### src/rtl/lsu_ctrl_pkg.sv
// Shared encodings for the load/store controller: FSM states, error codes
// and the funct3 size/sign encodings used on the execute-stage interface.
package lsu_ctrl_pkg;

  typedef enum logic [1:0] {
    ST_IDLE = 2'd0,
    ST_BUS  = 2'd1,
    ST_RESP = 2'd2
  } lsu_state_t;

  localparam logic [1:0] LSU_ERR_OK       = 2'b00;
  localparam logic [1:0] LSU_ERR_MISALIGN = 2'b01;
  localparam logic [1:0] LSU_ERR_RANGE    = 2'b10;
  localparam logic [1:0] LSU_ERR_TIMEOUT  = 2'b11;

  localparam logic [2:0] FUNC_LB  = 3'b000;
  localparam logic [2:0] FUNC_LH  = 3'b001;
  localparam logic [2:0] FUNC_LW  = 3'b010;
  localparam logic [2:0] FUNC_LBU = 3'b100;
  localparam logic [2:0] FUNC_LHU = 3'b101;
  localparam logic [2:0] FUNC_SB  = 3'b000;
  localparam logic [2:0] FUNC_SH  = 3'b001;
  localparam logic [2:0] FUNC_SW  = 3'b010;

endpackage

### src/rtl/lsu_lane_align.sv
// Combinational lane logic: byte enables, replicated store data, extended
// load data and legality flags from funct3 and the low address bits.
module lsu_lane_align
  import lsu_ctrl_pkg::*;
(
  input  logic [2:0]  funct3,
  input  logic        store,
  input  logic [1:0]  addr_lo,
  input  logic [31:0] wdata,
  input  logic [31:0] rdata,
  output logic [3:0]  be,
  output logic [31:0] wdata_rep,
  output logic [31:0] rdata_ext,
  output logic [1:0]  size_m1,
  output logic        illegal,
  output logic        misaligned
);

  logic [31:0] shifted;

  always_comb begin
    be         = 4'b0000;
    wdata_rep  = wdata;
    rdata_ext  = 32'h0;
    size_m1    = 2'd0;
    illegal    = 1'b0;
    misaligned = 1'b0;
    shifted    = rdata >> {addr_lo, 3'b000};

    case (funct3[1:0])
      2'b00: begin
        be        = 4'b0001 << addr_lo;
        wdata_rep = {4{wdata[7:0]}};
        size_m1   = 2'd0;
      end
      2'b01: begin
        be         = 4'b0011 << {addr_lo[1], 1'b0};
        wdata_rep  = {2{wdata[15:0]}};
        size_m1    = 2'd1;
        misaligned = addr_lo[0];
      end
      2'b10: begin
        be         = 4'b1111;
        size_m1    = 2'd3;
        misaligned = |addr_lo;
      end
      default: illegal = 1'b1;
    endcase

    // Unsigned variants exist only for byte/half loads.
    if (funct3[2] && (store || funct3[1]))
      illegal = 1'b1;

    case (funct3)
      FUNC_LB:  rdata_ext = {{24{shifted[7]}}, shifted[7:0]};
      FUNC_LH:  rdata_ext = {{16{shifted[15]}}, shifted[15:0]};
      FUNC_LW:  rdata_ext = rdata;
      FUNC_LBU: rdata_ext = {24'h0, shifted[7:0]};
      FUNC_LHU: rdata_ext = {16'h0, shifted[15:0]};
      default:  rdata_ext = 32'h0;
    endcase
  end

endmodule

### src/rtl/lsu_ctrl.sv
// Handshaked multi-cycle load/store controller between execute and writeback,
// driving a word-wide bus with byte enables and a bounded ack wait.
module lsu_ctrl
  import lsu_ctrl_pkg::*;
#(
  parameter int ADDR_W      = 32,
  parameter int DEPTH_BYTES = 1024,
  parameter int TIMEOUT     = 15
) (
  input  logic              clk_i,
  input  logic              rst_n_i,
  input  logic              req_valid_i,
  output logic              req_ready_o,
  input  logic              req_store_i,
  input  logic [2:0]        req_funct3_i,
  input  logic [ADDR_W-1:0] req_addr_i,
  input  logic [31:0]       req_wdata_i,
  output logic              rsp_valid_o,
  input  logic              rsp_ready_i,
  output logic [31:0]       rsp_rdata_o,
  output logic [1:0]        rsp_err_o,
  output logic              mem_req_o,
  output logic              mem_we_o,
  output logic [ADDR_W-1:0] mem_addr_o,
  output logic [3:0]        mem_be_o,
  output logic [31:0]       mem_wdata_o,
  input  logic              mem_ack_i,
  input  logic [31:0]       mem_rdata_i,
  output logic [1:0]        state_o
);

  localparam int CNT_W = $clog2(TIMEOUT + 1);
  localparam logic [ADDR_W:0] LAST_ADDR = (ADDR_W + 1)'(DEPTH_BYTES - 1);

  // Both handshakes are valid/ready: a transfer happens on a rising edge where
  // valid and ready are both high; the producer holds its payload until then.
  lsu_state_t       state;
  logic             store_q;
  logic [2:0]       funct3_q;
  logic [1:0]       addr_lo_q;
  logic [CNT_W-1:0] cnt;

  logic [2:0]       funct3_sel;
  logic             store_sel;
  logic [1:0]       addr_lo_sel;
  logic [3:0]       be;
  logic [31:0]      wdata_rep;
  logic [31:0]      rdata_ext;
  logic [1:0]       size_m1;
  logic             illegal;
  logic             misaligned;
  logic [ADDR_W:0]  last_byte;
  logic             out_of_range;

  assign req_ready_o = (state == ST_IDLE);
  assign state_o     = state;

  // One aligner serves both phases: live request in IDLE, latched one after.
  assign funct3_sel  = (state == ST_IDLE) ? req_funct3_i    : funct3_q;
  assign store_sel   = (state == ST_IDLE) ? req_store_i     : store_q;
  assign addr_lo_sel = (state == ST_IDLE) ? req_addr_i[1:0] : addr_lo_q;

  lsu_lane_align u_align (
    .funct3     (funct3_sel),
    .store      (store_sel),
    .addr_lo    (addr_lo_sel),
    .wdata      (req_wdata_i),
    .rdata      (mem_rdata_i),
    .be         (be),
    .wdata_rep  (wdata_rep),
    .rdata_ext  (rdata_ext),
    .size_m1    (size_m1),
    .illegal    (illegal),
    .misaligned (misaligned)
  );

  assign last_byte    = {1'b0, req_addr_i} + {{(ADDR_W - 1){1'b0}}, size_m1};
  assign out_of_range = (last_byte > LAST_ADDR);

  always_ff @(posedge clk_i or negedge rst_n_i) begin
    if (!rst_n_i) begin
      state       <= ST_IDLE;
      store_q     <= 1'b0;
      funct3_q    <= 3'b000;
      addr_lo_q   <= 2'b00;
      cnt         <= '0;
      rsp_valid_o <= 1'b0;
      rsp_rdata_o <= 32'h0;
      rsp_err_o   <= LSU_ERR_OK;
      mem_req_o   <= 1'b0;
      mem_we_o    <= 1'b0;
      mem_addr_o  <= '0;
      mem_be_o    <= 4'b0000;
      mem_wdata_o <= 32'h0;
    end else begin
      case (state)
        ST_IDLE: begin
          if (req_valid_i) begin
            store_q   <= req_store_i;
            funct3_q  <= req_funct3_i;
            addr_lo_q <= req_addr_i[1:0];
            cnt       <= '0;
            if (illegal || misaligned) begin
              rsp_valid_o <= 1'b1;
              rsp_rdata_o <= 32'h0;
              rsp_err_o   <= LSU_ERR_MISALIGN;
              state       <= ST_RESP;
            end else if (out_of_range) begin
              rsp_valid_o <= 1'b1;
              rsp_rdata_o <= 32'h0;
              rsp_err_o   <= LSU_ERR_RANGE;
              state       <= ST_RESP;
            end else begin
              mem_req_o   <= 1'b1;
              mem_we_o    <= req_store_i;
              mem_addr_o  <= {req_addr_i[ADDR_W-1:2], 2'b00};
              mem_be_o    <= be;
              mem_wdata_o <= wdata_rep;
              state       <= ST_BUS;
            end
          end
        end
        ST_BUS: begin
          // Ack is checked first so an ack in the last allowed cycle still wins.
          if (mem_ack_i) begin
            mem_req_o   <= 1'b0;
            mem_we_o    <= 1'b0;
            rsp_valid_o <= 1'b1;
            rsp_rdata_o <= store_q ? 32'h0 : rdata_ext;
            rsp_err_o   <= LSU_ERR_OK;
            state       <= ST_RESP;
          end else if (cnt == CNT_W'(TIMEOUT - 1)) begin
            mem_req_o   <= 1'b0;
            mem_we_o    <= 1'b0;
            rsp_valid_o <= 1'b1;
            rsp_rdata_o <= 32'h0;
            rsp_err_o   <= LSU_ERR_TIMEOUT;
            state       <= ST_RESP;
          end else begin
            cnt <= cnt + 1'b1;
          end
        end
        ST_RESP: begin
          if (rsp_ready_i) begin
            rsp_valid_o <= 1'b0;
            state       <= ST_IDLE;
          end
        end
        default: state <= ST_IDLE;
      endcase
    end
  end

endmodule

### config.mk
export PLATFORM = asap7
export DESIGN_NAME = lsu_ctrl
export DESIGN_NICKNAME = d
export VERILOG_FILES = /design/src/rtl/lsu_ctrl_pkg.sv /design/src/rtl/lsu_lane_align.sv /design/src/rtl/lsu_ctrl.sv
export SDC_FILE = /design/constraint.sdc
export NUM_CORES = 1
export LEC_CHECK = 0
export BUFFER_PORTS_ARGS = -buffer_cell BUFx2_ASAP7_75t_R
export CAP_MARGIN = 5
export CORE_MARGIN = 0.75
export CORE_UTILIZATION = 45
export CORNER = TC
export CTS_CLUSTER_SIZE = 24
export DETAILED_ROUTE_END_ITERATION = 6
export PLACE_DENSITY = 0.81
export SYNTH_ARGS = -nofsm -noshare
export SYNTH_HDL_FRONTEND = slang
export SYNTH_SLANG_ARGS = --single-unit
### constraint.sdc
# times in ps, capacitances in fF
create_clock -name clk_i -period 480 [get_ports clk_i]
set_clock_uncertainty 10 [all_clocks]
set_input_delay 72 -clock clk_i [delete_from_list [all_inputs] [get_ports clk_i]]
set_output_delay 72 -clock clk_i [all_outputs]
set_load 5 [all_outputs]
==> results by group, run 1 <==
Floorplanning
  – Die Ht: 17.1 um
  – Rows: 57
  – Top Ports: between 200 and 250
  – Initial Util: 45.7%
  – Core area: approximately 240 um2
  – Die W: between 15 and 20 um
  – Die area: approximately 290 um2

Drt
  – Post-route antenna net violation count: 0
  – Remaining DRCs: 0
  – WL M3: 1.29 mm
  – M4 routed WL: about 320 um
  – WL/cell: 1.97 um
  – Iteration count of the initial detailed-routing pass: 4
  – Final wirelength: 2.64 mm
  – DR vias/cell: between 6 and 7
  – WL M2: about 900 um
  – Initial DRC Count: 175
  – Vias: just over 9000

Pwr
  – Overall power: 0.000763 W
  – Worst vdd ir: between 0.002 and 0.003 V
  – Leakage: between 100 and 150 nW
  – Pwr dens: roughly 5300 mW/mm2

Worst setup path
  – WP data arrival: 552 ps
  – Crit-path cells: NAND2x2 > BUFx3 > OR3x2 > AOI21x1 > OA21x2 > XOR2x2 > OR5x1 > OR5x1 > OR3x2 > BUFx12f > NAND2x1 > OA21x2
  – Critical Path RT: 534 ps
  – Cell family with most CP delay: simple AND/OR/NAND/NOR gates
  – Crit path buf inv count: 2
  – WS Path Type: register to register
  – Crit path max fanout: 14
  – Startpoint types: register
  – Critical Path Max Stage Delay: about 67 ps
  – Worst path slowest cell: DFFASRHQNx1
  – CP endpoint kind: register

Clocking
  – # clock sinks: 115
  – Clock Latency Late Sink: ~87 ps
  – Root Buffer: BUFx4
  – Total CTS buffers: 17
  – Clk pin slew, worst setup/hold paths: roughly 14 ps
  – Maximum level of the CTS H-tree: 4
  – CTS tree: built
  – CTS Buffer Depth: 2

Place
  – HPWL Detailed: between 2 and 2.5 mm
  – Buffers on Ports: 210
  – DP Area: around 140 um2
  – Placer Congestion: 0.585

Synth
  – Async SR Flop Fraction: 100%
  – Mean Syn Cell Area: around 0.13 um2
  – Main synth FF type: DFFASRHQNx1
  – Sequential area share after synthesis: between 40 and 50%
  – Synth unique cells: 43
  – Synthesized flop and latch total: 115
  – YS warnings: 1
  – Post-Syn Instances: just over 800
  – Synthesized cell area: 109 um2

STA
  – Final worst setup slack: -17.9 ps
  – Final Cycle Share: 104%
  – Final hold viol count: 0
  – Max-slew headroom: 56.0%
  – Tmin final: 498 ps
  – RSZ-0062 raised after global routing: yes
  – FMAX: 2.01 GHz
  – Fin. max-slew vios: 0
  – Worst slew pin tran: roughly 140 ps
  – Setup TNS: -1040 ps
  – Final setup viols: 99

Cells and area
  – Fin area: roughly 140 um2
  – Fraction of layout cells with a size suffix above 1: between 40% and 50%
  – Synth-to-layout area growth: 31.1%
  – NumNets Final: roughly 1300
  – Diode count: 0

Job
  – Max Cap Viol: 0

Status
  – Failing checks: negative setup slack
  – Status: finished with violations

Global routing
  – Total gr overflow: 0
  – Vias in the first global route: 8600
  – Largest net degree at the start of global routing: 64
  – Total Routing Usage GR: a little over a tenth
  – First-pass GRT wire length: 4.09 mm

Min path
  – Type of the most critical hold path: input port to register
-- through the flow --
step / hold WS (ps) / std cells / setup WS (ps) / util, %
after detailed placement: 47.3 / 1299 / -19.5 / 57.3
final: 4.03 / 1338 / -17.9 / 59.9
after global placement: 46.8 / 1299 / -15.4 / 57.3
after floorplan: 40.8 / 941 / -10.9 / -
after global routing: 2.51 / 1338 / -26.1 / 59.9
after CTS: 4.71 / 1335 / -12.3 / 59.6
-- placed cells by master (no fill, tap or decap), types with 4 or more instances in the layout --
master / synthesis / layout
BUFx2: 36 / 215
INVx1: 132 / 132
DFFASRHQNx1: 115 / 115
TIEHIx1: 1 / 115
AO21x1: 111 / 110
BUFx3: 8 / 74
AND2x2: 64 / 62
AND3x1: 52 / 52
NAND2x1: 45 / 40
AO22x1: 38 / 38
OA21x2: 37 / 37
AND2x4: 20 / 22
BUFx10: 0 / 18
AND4x1: 17 / 16
AO221x1: 15 / 15
AOI21x1: 14 / 14
BUFx6f: 4 / 11
NOR2x1: 10 / 10
AO22x2: 10 / 10
OR4x1: 9 / 9
OR3x1: 10 / 9
AO32x1: 9 / 9
OA211x2: 9 / 9
AND5x1: 9 / 8
OAI21x1: 8 / 8
AO21x2: 5 / 6
AOI211x1: 6 / 6
NAND2x2: 1 / 6
XNOR2x2: 4 / 4
OR2x2: 4 / 4
OR5x1: 4 / 4
INVx3: 0 / 4
INVx4: 0 / 4
-- registers in the layout (all words and copies together), names as in the netlist --
| name | cells |
|---|---|
| funct3_q | 3 |
| store_q | 1 |
| rsp_valid_o | 1 |
| mem_req_o | 1 |
| mem_wdata_o | 32 |
| mem_addr_o | 30 |
| mem_we_o | 1 |
| addr_lo_q | 2 |
| rsp_err_o | 2 |
| cnt | 4 |
| state_o | 2 |
| mem_be_o | 4 |
| rsp_rdata_o | 32 |
-- layer usage --
metal	up-vias	share of wire (%)	GRT usage (%)
M7	-	0	0
M6	0	0	0
M5	0	5.0	3.58
M4	146	12	2.45
M3	722	49	22.5
M2	4907	34	24.9
M1	3508	-	-
-- worst paths after layout --
check / from / end / slack [ps] / cells past startpoint
worst min-delay path: req_funct3_i[2] / funct3_q[2] / 4 / 2
min in group asynchronous: rst_n_i / mem_addr_o[25] / 11 / 3
max in group asynchronous: rst_n_i / rsp_rdata_o[9] / 393 / 3
worst max-delay path: state_o[0] / mem_wdata_o[16] / -18 / 12
worst min register to register: rsp_valid_o / rsp_valid_o / 46 / 1
worst max register to register: state_o[0] / mem_wdata_o[16] / -18 / 12
-- report_power, final --
part           switching (W)  total, W  internal, W
registers         0.00000583  0.000196     0.000190
clock network       0.000120  0.000308     0.000189
logic               0.000140  0.000259     0.000119
total               0.000266  0.000763     0.000498
-- repair_timing --
action,in CTS,in global routing
setup buffers,1,1
hold buffers,2,0
pin swaps,0,4
cloned,2,2
endpoints found under the hold margin,15,0
gates resized for setup,6,8
endpoints found under the setup margin,92,102
-- Yosys cell counts, types with 2 or more instances --
cell | n | area share [%]
DFFASRHQNx1 | 115 | 40
OR3x1 | 10 | 0.80
INVx1 | 132 | 5.3
BUFx12f | 3 | 0.72
BUFx2 | 36 | 2.4
OR5x1 | 4 | 0.43
BUFx3 | 8 | 0.64
AND2x4 | 20 | 2.7
AO32x1 | 9 | 0.96
AND5x1 | 9 | 0.96
OA22x2 | 2 | 0.27
AO221x1 | 15 | 2.0
AOI21x1 | 14 | 1.5
OR4x1 | 9 | 0.84
AND4x1 | 17 | 1.6
OAI21x1 | 8 | 0.86
NOR3x1 | 3 | 0.44
AO22x2 | 10 | 1.3
AOI211x1 | 6 | 0.96
NAND2x1 | 45 | 3.6
OAI22x1 | 2 | 0.27
AO22x1 | 38 | 4.6
OA21x2 | 37 | 3.5
AND3x1 | 52 | 4.2
AND2x2 | 64 | 5.1
OA211x2 | 9 | 0.96
NOR2x1 | 10 | 0.80
BUFx6f | 4 | 0.54
AO21x1 | 111 | 8.9
AO21x2 | 5 | 0.47
XNOR2x2 | 4 | 0.59
OR2x2 | 4 | 0.32
-- cell type report --
cell class | instances | area (um2)
Inverter | 133 | 5.85
Tie cell | 117 | 5.12
Fill cell | 1250 | 95.7
Clock buffer | 24 | 4.34
Multi-Input combinational cell | 525 | 55.3
Timing Repair Buffer | 303 | 24.7
Tap cell | 114 | 3.32
Sequential cell | 115 | 43.6
Clock inverter | 7 | 0.569
-- kinds of logic (layout without fill, tap and decap cells) --
group           Yosys count  after routing  synth area share, %
compound gates          269            269                 27.0
other cells               2            117               0.0803
buf+inv                 184            467                 9.67
flops                   115            115                 40.0
simple gates            251            251                 22.5
xor+xnor                  5              5                0.736
Note: power is estimated with default switching activity, not from simulation.
==> run 2, diff against run 1 <==
--- a/constraint.sdc
+++ b/constraint.sdc
@@ -5,2 +5,2 @@
 set_output_delay 72 -clock clk_i [all_outputs]
-set_load 5 [all_outputs]
+set_load 10 [all_outputs]
==> run 2 against run 1 <==
- the flow still finishes with violations (negative setup slack)
- count of clock-buffer cells in the layout fell by 4
- worst setup slack got worse by 2.9 ps
- cell area rose by 3.0%
- critical endpoint is now mem_wdata_o[24]
==> results by group, run 2 (synthesis results as in run 1) <==
Floorplanning
  – Rows: 57
  – Core area: between 200 and 250 um2
  – Top Ports: 213
  – Die area: around 290 um2
  – Initial Util: ~46%
  – Die Ht: ~17 um
  – Die W: around 17 um

STA
  – Fin. max-slew vios: 0
  – RSZ-0062 raised after global routing: yes
  – Worst hold slack: approximately 6.3 ps
  – Final hold viol count: 0
  – Final setup viols: slightly above 80
  – Final Cycle Share: 104%
  – Worst slew pin tran: between 100 and 150 ps
  – Tmin final: 501 ps
  – Max-slew headroom: 58.6%
  – Final worst setup slack: -20.8 ps
  – FMAX: 2.00 GHz

Worst setup path
  – Worst-case reg-to-reg path depth: 13
  – Critical Path Max Stage Delay: around 70 ps
  – Crit path buf inv count: 3
  – Cell family with most CP delay: simple AND/OR/NAND/NOR gates
  – R2R Setup Slk: -21 ps
  – Worst path slowest cell: DFFASRHQNx1
  – Startpoint types: register
  – WP data arrival: around 550 ps
  – Critical Path RT: approximately 530 ps
  – WS Path Type: register to register
  – CP endpoint kind: register
  – R2r startpoint: state_o[0]
  – Crit path max fanout: 6
  – Crit-path cells: NAND2x2 > BUFx6f > OR3x2 > AOI21x1 > AOI21x1 > AO221x1 > OR5x1 > OR5x1 > OR3x2 > BUFx6f > BUFx12f > NAND2x1 > OA21x2
  – Worst r2r dst: mem_wdata_o[24]

Pwr
  – Net switching fraction of the power: 37.1%
  – Flop pwr share: 24.9%
  – Overall power: about 0.00079 W
  – Pwr dens: about 5300 mW/mm2
  – Clock power frac: around two fifths
  – Comb power frac: approximately a third
  – Leakage: ~130 nW
  – NetSw: 0.000292 W
  – Pint: a little under 0.0005 W
  – Worst vdd ir: between 0.002 and 0.003 V

Cells and area
  – Finished Layout Cells: around 1400
  – Multi-input gate area: about 56 um2
  – Reg area: 43.6 um2
  – Commonest cells after routing, fill and taps aside: BUFx2 (211), INVx1 (132), DFFASRHQNx1 (115), TIEHIx1 (115), AO21x1 (110)
  – Fraction of layout cells with a size suffix above 1: a little over two fifths
  – Commonest non-fill, non-tap cell in the layout: BUFx2
  – Synth-to-layout area growth: 35.0%
  – Largest registers: mem_wdata_o: 32 flops, rsp_rdata_o: 32 flops, mem_addr_o: 30 flops
  – Diode count: 0
  – Filler cells: between 1000 and 1500
  – NumNets Final: ~1300

Place
  – HPWL Detailed: about 2.1 mm
  – Placer Congestion: just under 0.6
  – Dpl cells: 1301
  – Buffers on Ports: 210
  – Place WS: -28.8 ps

Job
  – Max Cap Viol: 0

Drt
  – Iteration count of the initial detailed-routing pass: 4
  – Vias: ~9500
  – Initial DRC Count: just under 300
  – DR vias/cell: a little over 7
  – Final wirelength: 2.78 mm
  – Post-route antenna net violation count: 0
  – WL/cell: 2.06 um
  – Remaining DRCs: 0

Min path
  – Type of the most critical hold path: input port to asynchronous set/reset pin

Global routing
  – Total Routing Usage GR: 11.5%
  – Total gr overflow: 0
  – Vias in the first global route: 8802
  – First-pass GRT wire length: ~4.3 mm
  – Largest net degree at the start of global routing: between 80 and 90

Status
  – Failing checks: negative setup slack
  – Status: finished with violations

Clocking
  – Maximum level of the CTS H-tree: 4
  – # clock sinks: 115
  – Clk pin slew, worst setup/hold paths: 15 ps
  – CTS Buffer Depth: 2
  – CTS tree: built
  – Clock Latency Late Sink: between 80 and 90 ps
  – Root Buffer: BUFx4
  – Total CTS buffers: 17
==> run 2: timing repair <==
action,CTS,global route
hold buffers,1,0
hold endpoints to repair,32,0
gates cloned,6,3
setup endpoints to repair,98,102
gates resized for setup,36,13
pin swaps,14,6
setup buffers,6,3
==> run 2: final cells by class <==
type	count	share of cell area, %
timing repair buffer	316	18.5
sequential	115	29.7
clock buffer	20	2.69
inverter	133	3.98
tap	114	2.26
multi-input combinational	525	38.3
tie	117	3.48
clock inverter	12	1.07
==> run 2: through the flow <==
stage	instance area [um2]	util (%)	setup TNS, ps
floorplan	115	-	-362
global route	147	61.6	-2208
global placement	137	57.4	-913
CTS	146	61.1	-1190
finish	147	61.6	-950
detailed placement	137	57.4	-1313
==> run 2: worst max path at each step <==
stage / end / start / cells past startpoint
finish: mem_wdata_o[24] / state_o[0] / 13
detailed placement: mem_addr_o[16] / state_o[0] / 12
floorplan: mem_wdata_o[13] / state_o[0] / 14
CTS: mem_wdata_o[19] / state_o[0] / 13
global route: mem_be_o[2] / state_o[1] / 13
global placement: mem_addr_o[24] / req_addr_i[11] / 12
==> run 2: power by group through the flow <==
stage          logic (W)  clock network, W  registers [W]
5_1_grt         0.000283          0.000331       0.000196
6_report        0.000271          0.000319       0.000196
3_3_place_gp    0.000264                 0       0.000200
3_5_place_dp    0.000266                 0       0.000200
4_1_cts         0.000268          0.000321       0.000196
2_1_floorplan   0.000202                 0       0.000199
==> run 2: metal layers <==
metal / global-route usage (%) / vias up / wire, um
M7: 0 / - / 0
M6: 0 / 0 / 0
M5: 3.98 / 0 / 147
M4: 2.72 / 156 / 338
M3: 24.1 / 801 / 1400
M2: 25.5 / 5030 / 893
M1: - / 3535 / -
==> run 3, diff against run 2 <==
CORE_UTILIZATION = 40   (was 45)
PLACE_DENSITY = 0.74   (was 0.81)
==> run 3 against run 2 <==
- the flow still finishes with violations (negative setup slack)
- wire length is 0.61% higher
- worst setup slack worse by 2.7 ps
- flip-flop and latch count unchanged
- clock power barely moved
- cell area down 0.81%
- count of clock-buffer cells in the layout is the same
- global-route usage is 1.4 points lower
- first-iteration DRC count down 29%
- critical path type unchanged
==> results by group, run 3 (synthesis results as in run 1) <==
Global routing
  – First-pass GRT wire length: around 4.2 mm
  – Total Routing Usage GR: approximately a tenth
  – Vias in the first global route: 8716
  – Largest net degree at the start of global routing: between 50 and 60
  – GRT M2 Usage: 22.5%
  – M4 Track Usage GR: approximately 2.8%
  – Grt peak-use layer: M2
  – M3 Use GR: between 20% and 30%
  – Total gr overflow: 0

Pwr
  – Leakage: between 100 and 150 nW
  – Worst vdd ir: roughly 0.003 V
  – Pwr dens: approximately 5500 mW/mm2
  – Overall power: 0.000801 W

Clocking
  – Total CTS buffers: 17
  – CTS Buffer Depth: 2
  – Maximum level of the CTS H-tree: 4
  – Clk pin slew, worst setup/hold paths: approximately 15 ps
  – Root Buffer: BUFx4
  – CTS tree: built
  – # clock sinks: between 100 and 150
  – Clock Latency Late Sink: between 80 and 90 ps

Place
  – Placer Congestion: 0.560
  – Buffers on Ports: 210
  – HPWL Detailed: 2.14 mm

Floorplanning
  – Die Ht: around 18 um
  – Initial Util: around two fifths
  – Rows: 60
  – Die W: around 18 um
  – Top Ports: between 200 and 250
  – Die area: between 300 and 400 um2
  – Core area: about 270 um2

STA
  – Tmin final: between 500 and 600 ps
  – Max-slew headroom: a little over two fifths
  – RSZ-0062 raised after global routing: yes
  – Final Cycle Share: 105%
  – Final hold viol count: 0
  – FMAX: 1.99 GHz
  – Final setup viols: 84
  – Worst slew pin tran: between 150 and 200 ps
  – Fin. max-slew vios: 0
  – Worst hold slack: 2.39 ps
  – Final worst setup slack: -23.6 ps

Drt
  – Iteration count of the initial detailed-routing pass: 4
  – Post-route antenna net violation count: 0
  – Vias: between 9000 and 10000
  – DR vias/cell: between 7 and 8
  – WL M3: about 1.4 mm
  – M4 routed WL: between 300 and 400 um
  – Remaining DRCs: 0
  – WL/cell: 2.06 um
  – Initial DRC Count: approximately 210
  – WL M2: approximately 950 um
  – Final wirelength: 2.80 mm

Cells and area
  – NumNets Final: ~1300
  – Diode count: 0
  – Commonest cells after routing, fill and taps aside: BUFx2 (210), INVx1 (132), DFFASRHQNx1 (115), TIEHIx1 (115), AO21x1 (109)
  – Fraction of layout cells with a size suffix above 1: between 40% and 50%
  – Commonest non-fill, non-tap cell in the layout: BUFx2
  – Largest registers: mem_wdata_o: 32 flops, rsp_rdata_o: 32 flops, mem_addr_o: 30 flops
  – Synth-to-layout area growth: 33.9%

Worst setup path
  – WS Path Type: register to register
  – Startpoint types: register
  – CP endpoint kind: register
  – WP data arrival: 557 ps
  – Crit path max fanout: 18
  – Critical Path RT: roughly 530 ps

Status
  – Status: finished with violations
  – Failing checks: negative setup slack

Min path
  – Type of the most critical hold path: input port to asynchronous set/reset pin

Job
  – Max Cap Viol: 0
-- run 3: changes by cell type in the layout (fill, tap and decap cells not counted), moves of 2 or more --
| cell | previous run | this run |
|---|---|---|
| INVx4 | 4 | 1 |
| NAND2x1 | 25 | 37 |
| NAND2x2 | 21 | 9 |
| AO22x2 | 10 | 23 |
| BUFx3 | 79 | 82 |
| BUFx12f | 10 | 5 |
| INVx6 | 0 | 2 |
| AO22x1 | 38 | 25 |
-- run 3: path summary, 6_finish.rpt --
path,start,to,slack [ps],cells after the start
max reg2reg,state_o[0],mem_wdata_o[13],-24,13
min,rst_n_i,mem_addr_o[31],2,1
max,state_o[0],mem_wdata_o[13],-24,13
min reg2reg,mem_req_o,mem_req_o,47,1
max in group asynchronous,rst_n_i,mem_wdata_o[6],332,2
min in group clk_i,rsp_ready_i,state_o[1],7,3
-- run 3: what timing repair did --
action / 4_1_cts / 5_1_grt
gates resized for setup: 13 / 31
endpoints found under the setup margin: 99 / 100
cloned: 3 / 4
setup buffers: 5 / 6
hold buffers: 0 / 0
pin swaps: 6 / 39
-- run 3: area by class of cell --
class / instances / area [um2]
tie cells: 117 / 5.12
clock inverters: 12 / 1.37
multi-input cells: 525 / 55.9
well taps: 120 / 3.50
repair buffers: 313 / 26.6
flip-flops and latches: 115 / 43.6
inverters: 133 / 5.85
fillers: 1411 / 121
clock buffers: 20 / 3.95
-- run 3: power breakdown --
| part | switching, W | internal [W] |
|---|---|---|
| sequential | 0.00000560 | 0.000190 |
| combinational | 0.000155 | 0.000129 |
| clock | 0.000138 | 0.000184 |
-- run 3: worst max-delay path, stage by stage (launching register included) --
cell         delay [ps]
DFFASRHQNx1          71
NAND2x2              23
BUFx6f               22
OR3x2                20
AOI21x1              21
BUFx3                30
OA211x2              32
OA22x2               28
OR5x1                41
OR5x1                50
OR3x2                53
BUFx12f              31
NAND2x1              19
OA21x2               23
-- run 3: stage by stage --
| step | setup slack, ps | cell area [um2] | setup TNS, ps | util (%) | cells |
|---|---|---|---|---|---|
| 6_report | -23.6 | 146 | -987 | 54.6 | 1355 |
| 5_1_grt | -32.7 | 146 | -2114 | 54.6 | 1355 |
| 4_1_cts | -17.9 | 144 | -594 | 54.1 | 1346 |
| 3_5_place_dp | -31.2 | 137 | -1418 | 51.4 | 1306 |
| 3_3_place_gp | -27.2 | 137 | -1126 | 51.4 | 1306 |
| 2_1_floorplan | -10.9 | 115 | -362 | - | 941 |
-- run 3: metal layers --
layer  part of all wire, %  up-vias
M7                       0        -
M2                      34     5106
M5                     5.0        2
M4                      11      153
M3                      49      720
M1                       -     3529
M6                       0        0
